===== src/rtl/regfile_pkg.sv =====
// Shared constants and sizing helper for the integer register file.
package regfile_pkg;
  localparam int XLEN_DEF  = 32;
  localparam int NREGS_DEF = 32;

  // Address and count fields never shrink below one bit.
  function automatic int clog2_min1(input int n);
    return (n <= 2) ? 1 : $clog2(n);
  endfunction
endpackage


===== src/rtl/sb_popcount.sv =====
// Combinational popcount of an N-bit vector; zero latency, no flow control.
module sb_popcount #(
  parameter int N = 32,
  localparam int W = $clog2(N + 1)
) (
  input  logic [N-1:0] vec,
  output logic [W-1:0] cnt
);
  always_comb begin
    cnt = '0;
    for (int i = 0; i < N; i++) begin
      cnt = cnt + {{(W-1){1'b0}}, vec[i]};
    end
  end
endmodule


===== src/rtl/regfile_scoreboard.sv =====
// Register file with NRD bypassed combinational read ports and a busy scoreboard;
// reads/busy are zero latency, dbg_data and busy_cnt are registered one edge later.
module regfile_scoreboard
  import regfile_pkg::*;
#(
  parameter int XLEN     = XLEN_DEF,
  parameter int NREGS    = NREGS_DEF,
  parameter int NRD      = 2,
  parameter bit ZERO_REG = 1'b1,
  localparam int AW = clog2_min1(NREGS),
  localparam int CW = clog2_min1(NREGS + 1)
) (
  input  logic              CLK,
  input  logic              RST,
  input  logic [NRD*AW-1:0] rd_addr,
  output logic [NRD*XLEN-1:0] rd_data,
  output logic [NRD-1:0]    rd_busy,
  input  logic              iss_en,
  input  logic [AW-1:0]     iss_dst,
  input  logic              wb_en,
  input  logic [AW-1:0]     wb_addr,
  input  logic [XLEN-1:0]   wb_data,
  input  logic              flush,
  input  logic [AW-1:0]     dbg_addr,
  output logic [XLEN-1:0]   dbg_data,
  output logic [CW-1:0]     busy_cnt
);
  logic [XLEN-1:0]  regs [NREGS];
  logic [NREGS-1:0] busy;
  logic [NREGS-1:0] busy_nxt;
  logic [CW-1:0]    cnt_nxt;
  logic             wr_ok;

  function automatic logic in_range(input logic [AW-1:0] a);
    return int'(a) < NREGS;
  endfunction

  assign wr_ok = wb_en && in_range(wb_addr) && !(ZERO_REG && wb_addr == '0);

  // Flush beats issue beats writeback; issue wins because a new producer owns the register.
  always_comb begin
    busy_nxt = busy;
    if (flush) begin
      busy_nxt = '0;
    end else begin
      if (wb_en && in_range(wb_addr)) busy_nxt[wb_addr] = 1'b0;
      if (iss_en && in_range(iss_dst)) busy_nxt[iss_dst] = 1'b1;
    end
    if (ZERO_REG) busy_nxt[0] = 1'b0;
  end

  sb_popcount #(.N(NREGS)) u_popcount (
    .vec(busy_nxt),
    .cnt(cnt_nxt)
  );

  always_ff @(posedge CLK or negedge RST) begin
    if (!RST) begin
      for (int i = 0; i < NREGS; i++) regs[i] <= '0;
      busy     <= '0;
      dbg_data <= '0;
      busy_cnt <= '0;
    end else begin
      if (wr_ok) regs[wb_addr] <= wb_data;
      busy     <= busy_nxt;
      dbg_data <= in_range(dbg_addr) ? regs[dbg_addr] : '0;
      busy_cnt <= cnt_nxt;
    end
  end

  for (genvar k = 0; k < NRD; k++) begin : g_rd
    logic [AW-1:0] a;
    logic          hit;
    assign a   = rd_addr[k*AW +: AW];
    assign hit = wr_ok && (wb_addr == a);
    assign rd_data[k*XLEN +: XLEN] = !in_range(a)            ? '0 :
                                     hit                     ? wb_data :
                                     (ZERO_REG && a == '0)   ? '0 : regs[a];
    assign rd_busy[k] = in_range(a) && busy[a] && !hit;
  end
endmodule


===== config.mk =====
export PLATFORM = asap7
export DESIGN_NAME = regfile_scoreboard
export DESIGN_NICKNAME = d
export VERILOG_FILES = /design/src/rtl/regfile_pkg.sv /design/src/rtl/sb_popcount.sv /design/src/rtl/regfile_scoreboard.sv
export SDC_FILE = /design/constraint.sdc
export NUM_CORES = 2
export LEC_CHECK = 0
export ABC_AREA = 1
export BUFFER_PORTS_ARGS = -buffer_cell BUFx2_ASAP7_75t_R
export CAP_MARGIN = 5
export CORE_MARGIN = 3
export CORE_UTILIZATION = 56
export CORNER = TC
export CTS_CLUSTER_SIZE = 28
export DETAILED_ROUTE_END_ITERATION = 12
export PLACE_DENSITY = 0.76
export SLEW_MARGIN = 20
export SYNTH_ARGS = -nofsm -noshare
export SYNTH_HDL_FRONTEND = slang
export SYNTH_SLANG_ARGS = --single-unit

===== constraint.sdc =====
# times in ps, capacitances in fF
create_clock -name CLK -period 1990 [get_ports CLK]
set_input_delay 99.5 -clock CLK [delete_from_list [all_inputs] [get_ports CLK]]
set_output_delay 99.5 -clock CLK [all_outputs]
set_load 0.5 [all_outputs]

==> out/metrics.csv <==
metric,value,unit
cp.arrival,982,ps
wl_m3,20400,um
dr.pass1.iters,6,
power.leakage,0.879,uW
critPathCaptureType,register,
synth_seq_area_share,0.317,
wirelength,42300,um
initial_utilization,0.564,
min_path_type,input pin to register,
dp.cells,10700,
tritoncts,done,
row_count,175,
dr_wl_m4,9140,um
yosysWarnings,1,
ys_seq_elements,1060,
numCtsBuffers,61,
r2r-start,busy[2]$_DFF_PN0_,
die_area,2870,um^2
wl_per_cell,3.89,um
core_area,2250,um^2
final_nets,10500,
ios,166,
synthArstFlopShare,1.00,
timing.hold.ws,12.5,ps
power,2110,uW
period_share,0.452,
wl_m2,11000,um
synthSimpleGateAreaFrac,0.216,
regArea,402,um^2
period_minus_slack,899,ps
worst_pin_slew,286,ps
htreeDepth,2,
overflow,0,
slew_viol_final,0,
die_y,53.6,um
fin_tns_setup,0,ps
hold_start,flush,
clockRootBuffer,BUFx16f,
maxCapViolations,0,
drt_iter0_markers,2492,
drive_gt1_frac,0.166,
syn_area_per_cell,0.129,um^2
hpwl,23800,um
status,"complete, no violations",
vias_per_cell,9.39,
synth_compound_area_frac,0.372,
setup_viol_count_final,0,
synthCells,9852,
netlist_area,1270,um^2
clockBufferDepth,3,
synthFlopType,DFFASRHQNx1,
reg2reg_depth,17,
ant_nets,0,
worstSetupStartpointType,input pin,
required,2073,ps
place_congestion,0.620,
grt_usage,0.171,
hold_viol_final,0,
grt_pass1_wl,59100,um
multi_input_area,753,um^2
crit_fanout,20,
grt_max_degree,166,
skew,9.81,ps
synth_comb_area_leader,compound AO/OA/AOI/OAI gates,
cts_resized,0,
vias,102000,
power.density,1600,nW/um^2
yosysUniqueCellTypes,37,
area_growth,4.20,%
synthAdderAreaFrac,0.00387,
rrSetupSlack,1237,ps
fillers,11400,
rsz0062_at_grt,no,
portBuffers,164,
vdd_drop_max,1190,uV
fp.dieW,53.6,um
drc,0,
clock_sinks,1060,
final_cells,10900,
critPathKind,input pin to register,
clk_pin_slew,20,ps
min_delay_path_depth,2,
max_freq,1110,MHz
worstHoldEndpoint,busy[1]$_DFF_PN0_,
slew_headroom,0.106,
clock_latency,105,ps
synth_xor_area_frac,0.00221,
r2r-end,busy_cnt[2]$_DFF_PN0_,
grt_pass1_vias,87000,
antenna_cells,0,
per-stage QoR:
stage               cell area [um^2]  worst slack [ps]   util
global route                    1320              1066  0.588
CTS                             1320              1113  0.587
floorplan                       1310              1198      -
global placement                1280               997  0.572
finish                          1320              1091  0.588
detailed placement              1280               999  0.572
Yosys cell counts, drive strengths merged (7+ instances only):
master	number	area, um^2
AO32	15	1.75
AO22	16	2.10
NOR2	1048	92.0
NOR3	22	3.53
BUF	942	77.2
OAI22	66	9.62
NAND2	1045	91.8
INV	796	35.0
OA21	410	41.8
AOI21	693	80.8
AOI211	670	117
FA	24	4.90
XOR2	7	1.12
OAI21	1205	141
AND3	49	4.30
AO21	885	77.4
AND2	817	71.5
NAND3	67	10.7
XNOR2	10	1.68
DFFASRHQN	1060	402
layout make-up:
type / count / share of cell area
well taps: 438 / 0.00967
repair buffers: 349 / 0.0275
flip-flops and latches: 1060 / 0.304
tie cells: 1061 / 0.0351
inverters: 796 / 0.0273
clock buffers: 97 / 0.0245
clock inverters: 18 / 0.00121
multi-input cells: 7052 / 0.570
report_power, final:
group	internal, uW	switching (uW)
combinational	285	410
clock	364	249
sequential	670	129
state kept, by name (all words and copies together), names as in the netlist:
register / cells
busy: 31
busy_cnt: 5
dbg_data: 32
regs: 992
worst max-delay path, cell delays in order:
cell and delay [ps]:
BUFx2 33, INVx3 21, NOR3x1 43, NAND2x1 128, AO22x1 44, AND2x2 23
INVx1 14, FAx1 70, FAx1 54, FAx1 83, XOR2x2 51, FAx1 46
INVx1 21, FAx1 50, INVx1 22, FAx1 40, INVx1 20, FAx1 28
INVx1 18, FAx1 52, INVx1 12
worst max-delay path by stage:
stage / start / to / slack, ps / cells after the start
finish: wb_addr[0] / busy_cnt[2]$_DFF_PN0_ / 1091 / 21
global route: wb_addr[0] / busy_cnt[2]$_DFF_PN0_ / 1066 / 21
CTS: wb_addr[0] / busy_cnt[2]$_DFF_PN0_ / 1113 / 21
detailed placement: wb_addr[0] / busy_cnt[2]$_DFF_PN0_ / 999 / 21
global placement: wb_addr[0] / busy_cnt[2]$_DFF_PN0_ / 997 / 23
floorplan: wb_addr[0] / busy_cnt[2]$_DFF_PN0_ / 1198 / 21
layer usage:
metal | up-vias | GRT usage | part of all wire
M1 | 32700 | - | -
M2 | 56000 | 0.368 | 0.26
M3 | 12100 | 0.350 | 0.48
M4 | 1232 | 0.0787 | 0.22
M5 | 54 | 0.0386 | 0.039
M6 | 8 | 0.00113 | 0.0016
M7 | - | 0.0000578 | 0.00014
cells in the final DEF (no fill, tap or decap), types with 6 or more instances in the layout:
cell / n
INVx4: 8
BUFx8: 18
NAND2x2: 6
INVx3: 17
XOR2x2: 7
DFFASRHQNx1: 1060
AO21x1: 885
AOI21x1: 693
TIEHIx1: 1060
BUFx10: 30
OAI22x1: 66
NAND2x1: 1039
FAx1: 24
BUFx24: 63
BUFx16f: 7
BUFx6f: 56
INVx1: 775
AND2x2: 817
AO22x1: 16
BUFx2: 161
AO32x1: 15
NOR2x1: 1043
AOI211x1: 670
OA21x2: 410
AND3x1: 48
OAI21x1: 1205
NOR3x1: 22
BUFx3: 107
NAND3x1: 67
what timing repair did:
item / in CTS / in global routing
hold buffers: 1 / 0
endpoints found under the hold margin: 34 / 0
endpoints found under the setup margin: 0 / 0
setup buffers: 0 / 0
cell families after synthesis:
kind of cell / after synthesis
xor+xnor: 17
flops: 1060
compound gates: 3961
other cells: 2
buf+inv: 1738
simple gates: 3050
fa+ha+maj: 24
No activity file was read; power rests on OpenSTA's default activity.
